**config.mk**
```make
export PLATFORM = asap7
export DESIGN_NAME = pipe_stage_chain
export DESIGN_NICKNAME = d
export VERILOG_FILES = /design/src/rtl/pipe_stage_chain.sv
export SDC_FILE = /design/constraint.sdc
export NUM_CORES = 1
export LEC_CHECK = 0
export BUFFER_PORTS_ARGS = -buffer_cell BUFx2_ASAP7_75t_R
export CORE_ASPECT_RATIO = 0.5
export CORE_MARGIN = 2.5
export CORE_UTILIZATION = 41
export CORNER = BC
export DETAILED_ROUTE_END_ITERATION = 10
export GPL_TIMING_DRIVEN = 0
export HOLD_SLACK_MARGIN = 5.0
export SLEW_MARGIN = 20
export SYNTH_ARGS = -nofsm -noshare
export SYNTH_HDL_FRONTEND = slang
export SYNTH_SLANG_ARGS = --single-unit
```
**constraint.sdc**
```tcl
# times in ps, capacitances in fF
create_clock -name clk1 -period 830 [get_ports clk1]
set_input_delay 41.5 -clock clk1 [delete_from_list [all_inputs] [get_ports clk1]]
set_output_delay 41.5 -clock clk1 [all_outputs]
set_load 2 [all_outputs]
```
**src/rtl/pipe_stage_chain.sv**
```systemverilog
// pipe_stage_chain: a parametrised chain of instruction-pipeline registers
// carrying IR / NPC / TYPE with per-stage valid bits.
//
// Handshake: a transfer happens on a rising edge of clk1 when the sender
// asserts valid and the receiver asserts ready in the same cycle. valid must
// not depend on ready; ready may depend on valid. This holds for both the
// in_* side (in_valid/in_ready) and the out_* side (out_valid/out_ready).
//
// Empty stages always report ready, so bubbles collapse even while the last
// stage is stalled. A set flush_mask bit clears its stage at the edge. The
// flush wins over an incoming item, and the upstream side still sees its
// transfer complete, so the item is dropped and never duplicated.
module pipe_stage_chain #(
    parameter int WIDTH  = 32,
    parameter int TYPE_W = 3,
    parameter int STAGES = 4,
    parameter int CNT_W  = 32
) (
    input  logic                           clk1,
    input  logic                           reset,
    input  logic                           in_valid,
    output logic                           in_ready,
    input  logic [WIDTH-1:0]               in_ir,
    input  logic [WIDTH-1:0]               in_npc,
    input  logic [TYPE_W-1:0]              in_type,
    input  logic [STAGES-1:0]              flush_mask,
    output logic                           out_valid,
    input  logic                           out_ready,
    output logic [WIDTH-1:0]               out_ir,
    output logic [WIDTH-1:0]               out_npc,
    output logic [TYPE_W-1:0]              out_type,
    output logic [$clog2(STAGES+1)-1:0]    occupancy,
    output logic [CNT_W-1:0]               retired_count
);

    localparam int OCC_W = $clog2(STAGES + 1);

    logic [STAGES-1:0] v_q, v_d;
    logic [WIDTH-1:0]  ir_q   [STAGES];
    logic [WIDTH-1:0]  ir_d   [STAGES];
    logic [WIDTH-1:0]  npc_q  [STAGES];
    logic [WIDTH-1:0]  npc_d  [STAGES];
    logic [TYPE_W-1:0] type_q [STAGES];
    logic [TYPE_W-1:0] type_d [STAGES];
    logic [OCC_W-1:0]  occ_q, occ_d;
    logic [CNT_W-1:0]  ret_q, ret_d;

    // Per-stage sources and the ready chain (rdy[STAGES] is the downstream).
    logic [STAGES:0]   rdy;
    logic [STAGES-1:0] src_v;
    logic [WIDTH-1:0]  src_ir   [STAGES];
    logic [WIDTH-1:0]  src_npc  [STAGES];
    logic [TYPE_W-1:0] src_type [STAGES];

    // Ready chain, per-stage next state, occupancy and retire counter.
    always_comb begin
        rdy         = '0;
        rdy[STAGES] = out_ready;
        for (int k = STAGES - 1; k >= 0; k--) begin
            rdy[k] = !v_q[k] || rdy[k+1];
        end

        src_v       = '0;
        src_ir      = ir_q;
        src_npc     = npc_q;
        src_type    = type_q;
        src_v[0]    = in_valid;
        src_ir[0]   = in_ir;
        src_npc[0]  = in_npc;
        src_type[0] = in_type;
        for (int k = 1; k < STAGES; k++) begin
            src_v[k]    = v_q[k-1];
            src_ir[k]   = ir_q[k-1];
            src_npc[k]  = npc_q[k-1];
            src_type[k] = type_q[k-1];
        end

        v_d    = v_q;
        ir_d   = ir_q;
        npc_d  = npc_q;
        type_d = type_q;
        for (int k = 0; k < STAGES; k++) begin
            if (flush_mask[k]) begin
                // Kill wins over any item arriving this edge.
                v_d[k]    = 1'b0;
                ir_d[k]   = '0;
                npc_d[k]  = '0;
                type_d[k] = '0;
            end else if (src_v[k] && rdy[k]) begin
                v_d[k]    = 1'b1;
                ir_d[k]   = src_ir[k];
                npc_d[k]  = src_npc[k];
                type_d[k] = src_type[k];
            end else if (v_q[k] && rdy[k+1]) begin
                // Item left and nothing replaced it; payload keeps last value.
                v_d[k] = 1'b0;
            end
        end

        occ_d = '0;
        for (int k = 0; k < STAGES; k++) begin
            occ_d = occ_d + OCC_W'(v_d[k]);
        end

        ret_d = ret_q;
        if (out_valid && out_ready) begin
            ret_d = ret_q + CNT_W'(1);
        end
    end

    // State registers: async reset clears valids, payloads and counters.
    always_ff @(posedge clk1 or posedge reset) begin
        if (reset) begin
            v_q   <= '0;
            occ_q <= '0;
            ret_q <= '0;
            for (int k = 0; k < STAGES; k++) begin
                ir_q[k]   <= '0;
                npc_q[k]  <= '0;
                type_q[k] <= '0;
            end
        end else begin
            v_q    <= v_d;
            ir_q   <= ir_d;
            npc_q  <= npc_d;
            type_q <= type_d;
            occ_q  <= occ_d;
            ret_q  <= ret_d;
        end
    end

    // A last stage that is being flushed never presents a handshake.
    assign out_valid     = v_q[STAGES-1] & ~flush_mask[STAGES-1];
    assign out_ir        = ir_q[STAGES-1];
    assign out_npc       = npc_q[STAGES-1];
    assign out_type      = type_q[STAGES-1];
    assign in_ready      = rdy[0];
    assign occupancy     = occ_q;
    assign retired_count = ret_q;

endmodule

```
==> results_dict.tcl, run 1 <==
set metrics [dict create \
    cts_resized 0 \
    portBuffers 177 \
    design_area_sq_um 247 \
    max_cap_viol_count 0 \
    pwr-share-comb 0.160 \
    finalPower_w 0.000933 \
    synth_top_cells_by_count "DFFASRHQNx1 (307), INVx1 (181), BUFx2 (144), NAND2x1 (71), AND3x1 (69)" \
    netlist-cell-type-count 26 \
    ant_nets 0 \
    worst_setup_path_end_kind "flip-flop" \
    maxUsedRoutingLayer "M5" \
    finalCriticalPeriod_ps 266 \
    synthAdderAreaFrac 0.00104 \
    nets 1876 \
    synth-seq-cells 307 \
    synth_xor_area_frac 0.0250 \
    post_drt_wl_per_cell_microns 2.23 \
    drtIter0Drc 360 \
    start_util 0.421 \
    crit_arrival_ps 321 \
    clk_latency_ps 67 \
    synth.most_common_cell "DFFASRHQNx1" \
    cts_sinks 307 \
    synth.largest_area_cell "DFFASRHQNx1" \
    dieArea_sq_um 738 \
    cp-start-kind "flip-flop" \
    status "complete, no violations" \
    cts_made_buffers 16 \
    die_h_microns 20.5 \
    cp_max_fo 5 \
    cts.clk_slew.worst_paths_ps 19 \
    track_usage 0.0694 \
    synthSimpleGateAreaFrac 0.0885 \
    clk_path_buf_depth 3 \
    p_sw_frac 0.320 \
    worst_slew_pin_slew_ps 106 \
    layout-drive-gt1-share 0.338 \
    p_clk_frac 0.406 \
    grt_max_degree 50 \
    place_area_sq_um 230 \
    cts.root.buffer_cell "BUFx8" \
    path_class "flip-flop to flip-flop" \
    synth.avg_cell_area_sq_um 0.173 \
    drc 0 \
    fin_crit_sh 0.320 \
    ios 179 \
    synthCells 1140 \
    final.fill_count 2392 \
    yosys-top-cells-area "DFFASRHQNx1 (59%), AOI211x1 (6.0%), BUFx2 (5.3%)" \
    grt_overflow 0 \
    p_leak_nw 102 \
    p_int_w 0.000634 \
    finalSetupViolCount 0 \
    p_per_area_nw_per_um2 3780 \
    route.vias.total 13030 \
    htree_levels 1 \
    routedLengthm2_microns 1580 \
    p_sw_w 0.000299 \
    final.setup.tns_ps 0 \
    synth_compound_area_frac 0.199 \
    synth_top_area_share 0.591 \
    ys_warn_count 1 \
    hold_class "input pin to flip-flop" \
    maxSlewViolCount 0 \
    place_worst_setup_slack_ps 552 \
    n_antenna_cell 0 \
    core-area_sq_um 468 \
    relSlewSlack 0.668 \
    grt_pass1_wl_microns 6720 \
    skew_ps 6.20 \
    dr_wl_m3_microns 2220 \
    hold_violations 0 \
    cts_setup_buffers 0 \
    routed_wl_microns 4340 \
    dr.pass1.iters 4 \
    rsz0062_at_grt "no" \
    syn_area_sq_um 197 \
    async_reset_ff_frac 1.00 \
    synth-main-ff-cell "DFFASRHQNx1" \
    synth_comb_area_leader "compound AO/OA/AOI/OAI gates" \
    pwr-share-seq 0.434 \
    ys_seq_area_frac 0.591 \
    rows 56 \
    die_x_microns 36.0 \
    m4_length_microns 312 \
    worst_slack_ps 564 \
    required_ps 885 \
    ir_worst_vdd_uv 1620 \
    post-route-util 0.528 \
    max_freq_ghz 3.77 \
    cts_tree "built" \
    via_per_inst 6.69 \
    routabilityCongestion 0.553 \
    grt_pass1_vias 12206 \
    detailed_place_hpwl_microns 3270 \
    area_growth_pct 25.5 \
]
metrics by stage:
step                      hold WS (ps)  cells
after floorplan                   37.6   1446
after global placement            38.8   1764
after detailed placement          38.9   1771
after CTS                         5.01   1947
after global routing              5.26   1949
final                             6.51   1949
repair_timing:
action                                 in CTS  in global routing
setup endpoints to repair                   0                  0
endpoints found under the hold margin      95                  2
hold buffers                              150                  2
placed cells by master, fill, tap and decap left out, types with 8 or more instances in the layout:
cell and n:
XNOR2x2 21, AOI211x1 67, OAI22x1 67, TIEHIx1 307
BUFx16f 20, OA211x2 67, OR3x1 15, XNOR2x1 8
AND3x1 69, INVx1 180, OR4x1 19, AO22x1 67
BUFx2 476, DFFASRHQNx1 307, NAND2x1 71
cells by family after synthesis:
kind of cell | count (synthesis)
buffers and inverters | 329
adder cells (fa/ha/maj) | 1
AND/OR/NAND/NOR | 194
AO/OA/AOI/OAI | 278
flip-flops | 307
other | 1
XOR/XNOR | 30
layout make-up:
type	count	area, sq um	area share
Buffer	148	10.9	0.0442
Sequential cell	307	116	0.471
Tie cell	307	13.4	0.0543
Inverter	181	7.95	0.0321
Clock buffer	21	5.32	0.0215
Tap cell	141	4.11	0.0166
Clock inverter	5	1.20	0.00484
Multi-Input combinational cell	503	61.7	0.250
Timing Repair Buffer	336	26.2	0.106
worst max-delay path, stage by stage (launching register included):
cell and delay, ps:
DFFASRHQNx1 53, OR4x1 35, OR2x2 20, BUFx4f 14, AO21x1 24, FAx1 59, NAND2x1 22, XNOR2x2 24
layer usage:
layer  vias up  track usage
M7           -            0
M6           0            0
M5           0       0.0175
M4         159       0.0154
M3         614        0.151
M2        7477        0.153
M1        4780            -
worst paths after layout:
check	startpoint	end	slack (ps)	depth (start not counted)
min in group asynchronous	reset	npc_q[64]	10	4
setup reg to reg	v_q[3]	occupancy[1]	564	7
max in group asynchronous	reset	npc_q[125]	690	7
hold / removal	in_npc[30]	npc_q[126]	7	4
setup / recovery	v_q[3]	occupancy[1]	564	7
hold reg to reg	ir_q[33]	out_ir[1]	34	1
flip-flops by register name, summed over array words and instances (netlist names):
name and count:
out_npc 32, occupancy 3, src_type 9, out_type 3, out_ir 32, ir_q 96
v_q 4, npc_q 96, retired_count 32
power groups by stage:
stage	logic, W	clock network, W	registers (W)
floorplan	0.000100	0	0.000415
global placement	0.000127	0	0.000419
detailed placement	0.000134	0	0.000414
CTS	0.000150	0.000384	0.000406
global route	0.000158	0.000400	0.000406
finish	0.000149	0.000379	0.000405
Note: power is estimated with default switching activity, not from simulation.
==> run 2: changes to the inputs <==
--- a/config.mk
+++ b/config.mk
@@ -5,6 +5,7 @@
 export SDC_FILE = /design/constraint.sdc
 export NUM_CORES = 1
 export LEC_CHECK = 0
+export ABC_AREA = 1
 export BUFFER_PORTS_ARGS = -buffer_cell BUFx2_ASAP7_75t_R
 export CORE_ASPECT_RATIO = 0.5
 export CORE_MARGIN = 2.5
==> constraint.sdc (replaced) <==
# times in ps, capacitances in fF
create_clock -name clk1 -period 266 [get_ports clk1]
set_input_delay 13.3 -clock clk1 [delete_from_list [all_inputs] [get_ports clk1]]
set_output_delay 13.3 -clock clk1 [all_outputs]
set_load 2 [all_outputs]
==> run 2 against run 1 <==
  * Sequential share of layout area is 1.5 points lower
  * Synthesized cell count is 2.2% higher
  * Flip-flop and latch count stayed put
  * Non-clock buffer count is 158 higher
  * Via count is 2.7% higher
==> results_dict.tcl, run 2 <==
set metrics [dict create \
    cp_cell_sequence "NOR2x2 -> AND2x4 -> NAND2x2 -> INVx4 -> NAND2x2 -> AO21x1 -> BUFx2 -> FAx1 -> AND2x2 -> XOR2x2" \
    area_growth_pct 32.5 \
    p_per_area_nw_per_um2 10700 \
    relSlewSlack 0.360 \
    syn_area_sq_um 193 \
    cts_sinks 307 \
    grt_pass1_vias 12795 \
    track_usage 0.0703 \
    synthSimpleGateAreaFrac 0.0548 \
    synth.most_common_cell "INVx1" \
    critPathMaxStageDelay_ps 54 \
    critical_path.most_common_cell "NAND2x2" \
    p_leak_nw 109 \
    p_sw_frac 0.303 \
    finalSetupViolCount 0 \
    synth_compound_area_frac 0.191 \
    ant_nets 0 \
    p_sw_w 0.000828 \
    async_reset_ff_frac 1.00 \
    cp_top_family "simple AND/OR/NAND/NOR gates" \
    grt_max_degree 105 \
    htree_levels 1 \
    cts_resized 0 \
    nets 2086 \
    hold_class "input pin to flip-flop" \
    place_worst_setup_slack_ps 9.63 \
    portBuffers 178 \
    grt_pass1_wl_microns 6690 \
    route.vias.total 13383 \
    synth-seq-cells 307 \
    cts.root.buffer_cell "BUFx8" \
    layout-drive-gt1-share 0.374 \
    final_common_cell "BUFx2" \
    pwr-share-comb 0.145 \
    ys_warn_count 1 \
    clk_latency_ps 66 \
    r2r-start "v_q[3]" \
    path_buf_inv 2 \
    netlist-cell-type-count 32 \
    endpoint "occupancy[1]" \
    synthCells 1165 \
    worst_slack_ps 16.9 \
    final_cell_mix "BUFx2 (631), INVx1 (320), DFFASRHQNx1 (307), TIEHIx1 (307), AO22x1 (238)" \
    hold_violations 0 \
    n_antenna_cell 0 \
    reg2reg_slack_ps 17 \
    drc 0 \
    pwr-share-seq 0.404 \
    finalCriticalPeriod_ps 249 \
    dp_cells 1793 \
    drtIter0Drc 207 \
    synth.avg_cell_area_sq_um 0.165 \
    synth_xor_area_frac 0.0233 \
    synth.largest_area_cell "DFFASRHQNx1" \
    final.setup.tns_ps 0 \
    routabilityCongestion 0.543 \
    ios 179 \
    finalNonFillerCells 2161 \
    cp-start-kind "flip-flop" \
    ir_worst_vdd_uv 5700 \
    cts_tree "built" \
    reg_top3 "ir_q (96), npc_q (96)" \
    min_path_cells 6 \
    synthAdderAreaFrac 0.00106 \
    via_per_inst 6.19 \
    rsz0062_at_grt "no" \
    r2r_cells 10 \
    dr.pass1.iters 4 \
    clk_path_buf_depth 3 \
    p_int_w 0.00190 \
    cp_max_fo 4 \
    synth-main-ff-cell "DFFASRHQNx1" \
    ys_seq_area_frac 0.604 \
    post_drt_wl_per_cell_microns 1.99 \
    dieArea_sq_um 725 \
    path_class "flip-flop to flip-flop" \
    startpoint "v_q[3]" \
    worst_slew_pin_slew_ps 205 \
    critPathSlowestCell "DFFASRHQNx1" \
    yosys-top-cells-area "DFFASRHQNx1 (60%), AO22x1 (16%), INVx1 (7.3%)" \
    rows 56 \
    fin_crit_sh 0.936 \
    finalPower_w 0.00273 \
    required_ps 316 \
    crit_arrival_ps 299 \
    max_cap_viol_count 0 \
    synth_top_area_share 0.604 \
    p_clk_frac 0.451 \
    final.fill_count 2304 \
    max_freq_ghz 4.01 \
    maxSlewViolCount 0 \
    grt_overflow 0 \
    worst_setup_path_end_kind "flip-flop" \
    routed_wl_microns 4300 \
    status "complete, no violations" \
    r2r_end "occupancy[1]" \
    start_util 0.417 \
    synth_top_cells_by_count "INVx1 (321), DFFASRHQNx1 (307), AO22x1 (238), BUFx2 (109), NOR2x1 (39)" \
    detailed_place_hpwl_microns 3030 \
    cts_made_buffers 16 \
    die_x_microns 35.7 \
    skew_ps 5.47 \
    die_h_microns 20.3 \
    crit_cells 10 \
    cts.clk_slew.worst_paths_ps 16 \
    core-area_sq_um 462 \
    synth_comb_area_leader "compound AO/OA/AOI/OAI gates" \
]
==> run 2: changes by cell type after synthesis, sizes merged, moves of 29 or more <==
cell    previous run  this run
NAND2             71        28
NOR2               3        43
OAI22             67         0
AO22              67       268
OA211             67         0
INV              181       323
XNOR2             29         0
AOI211            67         0
AND3              69         9
==> run 2: through the flow <==
stage	area (sq um)	util	hold WS (ps)
after floorplan	206	-	15.1
after global placement	223	0.483	26.9
after detailed placement	224	0.485	26.9
after CTS	255	0.552	5.07
after global routing	255	0.552	5.27
final	255	0.552	7.74
==> run 2: power groups by stage <==
stage | Sequential (W) | Combinational (W) | Clock [W]
finish | 0.00110 | 0.000395 | 0.00123
detailed placement | 0.00113 | 0.000279 | 0
global placement | 0.00113 | 0.000270 | 0
global route | 0.00110 | 0.000416 | 0.00129
CTS | 0.00110 | 0.000389 | 0.00124
floorplan | 0.00113 | 0.000202 | 0
==> run 2: area by class of cell <==
| cell class | instances | area (sq um) | area share |
|---|---|---|---|
| Buffer | 121 | 9.93 | 0.0389 |
| Clock buffer | 26 | 6.14 | 0.0240 |
| Clock inverter | 2 | 0.175 | 0.000685 |
| Inverter | 323 | 14.3 | 0.0560 |
| Multi-Input combinational cell | 413 | 52.1 | 0.204 |
| Sequential cell | 307 | 116 | 0.456 |
| Tap cell | 141 | 4.11 | 0.0161 |
| Tie cell | 307 | 13.4 | 0.0526 |
| Timing Repair Buffer | 521 | 38.7 | 0.152 |
==> run 2: logic make-up (layout without fill, tap and decap cells) <==
kind of cell / Yosys count / after routing
buffers and inverters: 444 / 993
flip-flops: 307 / 307
AND/OR/NAND/NOR: 104 / 104
adder cells (fa/ha/maj): 1 / 1
AO/OA/AOI/OAI: 280 / 280
XOR/XNOR: 28 / 28
other: 1 / 307
==> run 2: what timing repair did <==
action,CTS,global route
hold buffers,337,2
endpoints found under the setup margin,0,1
setup buffers,0,1
hold endpoints to repair,320,2
==> run 2: worst min path at each step <==
stage | start | slack [ps] | endpoint
finish | in_ir[24] | 8 | ir_q[120]
global route | in_npc[29] | 5 | npc_q[125]
CTS | in_npc[24] | 5 | npc_q[120]
detailed placement | in_ir[2] | 27 | ir_q[98]
global placement | in_ir[31] | 27 | ir_q[127]
floorplan | in_ir[4] | 15 | ir_q[100]
==> run 2: tightest hold or removal path, delay by kind of cell <==
family                 cells  cell delay, ps
AOI/OAI and AO/OA          1              13
buffers and inverters      5              60
==> run 2: metal layers <==
| metal | wire [microns] | GRT usage |
|---|---|---|
| M4 | 282 | 0.0154 |
| M2 | 1490 | 0.146 |
| M3 | 2300 | 0.160 |
| M6 | 0 | 0 |
| M7 | 0 | 0 |
| M5 | 232 | 0.0184 |
==> run 3: changes to the inputs <==
--- a/config.mk
+++ b/config.mk
@@ -8,9 +8,9 @@
 export ABC_AREA = 1
 export BUFFER_PORTS_ARGS = -buffer_cell BUFx2_ASAP7_75t_R
 export CORE_ASPECT_RATIO = 0.5
-export CORE_MARGIN = 2.5
 export CORE_UTILIZATION = 41
 export CORNER = BC
+export CTS_CLUSTER_SIZE = 12
 export DETAILED_ROUTE_END_ITERATION = 10
 export GPL_TIMING_DRIVEN = 0
 export HOLD_SLACK_MARGIN = 5.0
==> run 3 against run 2 <==
  * Via count grew 1.3%
  * Sequential share of layout area shrank 0.99 points
  * Critical endpoint unchanged
  * Clock power grew 31%
  * Combinational power grew 3%
  * Clock skew grew 3.1 ps
  * Utilization grew 1.1 points
  * Sequential power is essentially flat
  * Wire length shrank 6.0%
  * Worst setup slack lost 2.9 ps
  * Largest cell class unchanged
  * Die area shrank 22%
  * Non-clock buffer count grew 33
  * Global-route usage grew 1.7 points
==> results_dict.tcl, run 3 (synthesized netlist as in run 2, its figures left out) <==
set metrics [dict create \
    cp_max_fo 4 \
    dr.pass1.iters 3 \
    worst_setup_path_end_kind "flip-flop" \
    area_growth_pct 35.5 \
    finalCriticalPeriod_ps 252 \
    ir_worst_vdd_uv 8470 \
    reg_top3 "ir_q (96), npc_q (96)" \
    maxSlewViolCount 0 \
    critPathSlowestCell "DFFASRHQNx1" \
    final.fill_count 2336 \
    track_usage 0.0876 \
    r2r_end "occupancy[1]" \
    fin_crit_sh 0.947 \
    status "complete, no violations" \
    path_class "flip-flop to flip-flop" \
    layout-drive-gt1-share 0.385 \
    post_drt_wl_per_cell_microns 1.84 \
    grt_pass1_vias 13445 \
    final_common_cell "BUFx2" \
    r2r_cells 11 \
    grtUsagem3 0.190 \
    rsz0062_at_grt "no" \
    place_area_sq_um 224 \
    skew_ps 8.59 \
    use_m4 0.0156 \
    drtIter0Drc 311 \
    core-area_sq_um 463 \
    dieArea_sq_um 566 \
    crit_arrival_ps 312 \
    relSlewSlack 0.366 \
    worst_slew_pin_slew_ps 203 \
    nets 2132 \
    detailed_place_hpwl_microns 2720 \
    path_buf_inv 3 \
    cts.root.buffer_cell "BUFx8" \
    hold_class "input pin to flip-flop" \
    grt_max_degree 106 \
    critical_path.most_common_cell "NAND2x2" \
    routabilityCongestion 0.556 \
    final.setup.tns_ps 0 \
    clk_latency_ps 74 \
    m2_usage 0.196 \
    htree_levels 1 \
    min_path_cells 5 \
    worst_slack_ps 14.0 \
    cts_tree "built" \
    cp-start-kind "flip-flop" \
    start_util 0.416 \
    r2r-start "v_q[3]" \
    drc 0 \
    cp_cell_sequence "NOR2x2 -> AND2x4 -> NAND2x2 -> INVx4 -> NAND2x2 -> AO21x1 -> BUFx2 -> FAx1 -> BUFx3 -> AND2x2 -> XOR2x2" \
    die_x_microns 32.7 \
    route.vias.total 13563 \
    place_worst_setup_slack_ps 10.8 \
    p_leak_nw 115 \
    cts_sinks 307 \
    cp_top_family "simple AND/OR/NAND/NOR gates" \
    max_cap_viol_count 0 \
    gr-max-usage-layer "M2" \
    clk_path_buf_depth 3 \
    required_ps 326 \
    die_h_microns 17.3 \
    cts_resized 0 \
    routed_wl_microns 4040 \
    cts_made_buffers 29 \
    hold_violations 0 \
    rows 56 \
    n_antenna_cell 0 \
    design_area_sq_um 261 \
    portBuffers 178 \
    grt_pass1_wl_microns 6530 \
    ios 179 \
    max_freq_ghz 3.97 \
    p_per_area_nw_per_um2 12000 \
    cts.clk_slew.worst_paths_ps 11 \
    reg2reg_slack_ps 14 \
    min-delay-start "flush_mask[3]" \
    critPathMaxStageDelay_ps 53 \
    grt_overflow 0 \
    holdPathEnd "out_ir[22]" \
    finalSetupViolCount 0 \
    via_per_inst 6.17 \
    ant_nets 0 \
    final_cell_mix "BUFx2 (656), INVx1 (320), DFFASRHQNx1 (307), TIEHIx1 (307), AO22x1 (238)" \
]
[run 3: changes by cell type in the layout (fill, tap and decap cells not counted), sizes merged]
cell | before | now
BUF | 668 | 704
[run 3: worst max-delay path by stage]
stage,cells past startpoint,startpoint,to
2_1_floorplan,9,v_q[3],occupancy[1]
3_3_place_gp,2,reset,out_npc[14]
3_5_place_dp,9,v_q[3],occupancy[1]
4_1_cts,10,v_q[3],occupancy[1]
5_1_grt,11,v_q[3],occupancy[1]
6_report,11,v_q[3],occupancy[1]
[run 3: per-layer routing]
metal,routed length [microns],part of all wire,up-vias
M4,263,0.065,222
M1,-,-,5101
M5,217,0.054,2
M3,2070,0.51,654
M6,0,0,0
M7,0,0,-
M2,1490,0.37,7584
[run 3: area by class of cell]
| cell class | instances | area [sq um] | area share |
|---|---|---|---|
| sequential | 307 | 116 | 0.446 |
| clock inverter | 2 | 0.233 | 0.000894 |
| tie | 307 | 13.4 | 0.0515 |
| multi-input combinational | 413 | 52.1 | 0.200 |
| tap | 141 | 4.11 | 0.0158 |
| clock buffer | 29 | 8.86 | 0.0340 |
| buffer | 121 | 9.93 | 0.0381 |
| timing repair buffer | 554 | 41.6 | 0.159 |
| inverter | 323 | 14.3 | 0.0548 |
[run 3: timing repair]
| item | in CTS | in global routing |
|---|---|---|
| hold buffers | 366 | 3 |
| endpoints found under the setup margin | 0 | 1 |
| setup buffers | 0 | 2 |
| hold endpoints to repair | 418 | 2 |
[run 3: power by group]
group,switching [W],internal [W]
clock,0.000658,0.000956
sequential,0.0000203,0.00109
combinational,0.000213,0.000194
[run 3: through the flow]
stage / hold slack, ps / utilization / power, W / instances
finish: 7.76 / 0.564 / 0.00313 / 2197
global route: 7.74 / 0.564 / 0.00323 / 2197
CTS: -11.9 / 0.562 / 0.00313 / 2190
detailed placement: 26.9 / 0.484 / 0.00141 / 1793
global placement: 26.9 / 0.482 / 0.00140 / 1790
floorplan: 15.1 / - / 0.00133 / 1471
[run 3: tightest hold or removal path: cells and delay by family]
kind / cells / cell delay [ps]
buffers and inverters: 3 / 47
AOI/OAI and AO/OA: 1 / 17
and+or+nand+nor: 1 / 15
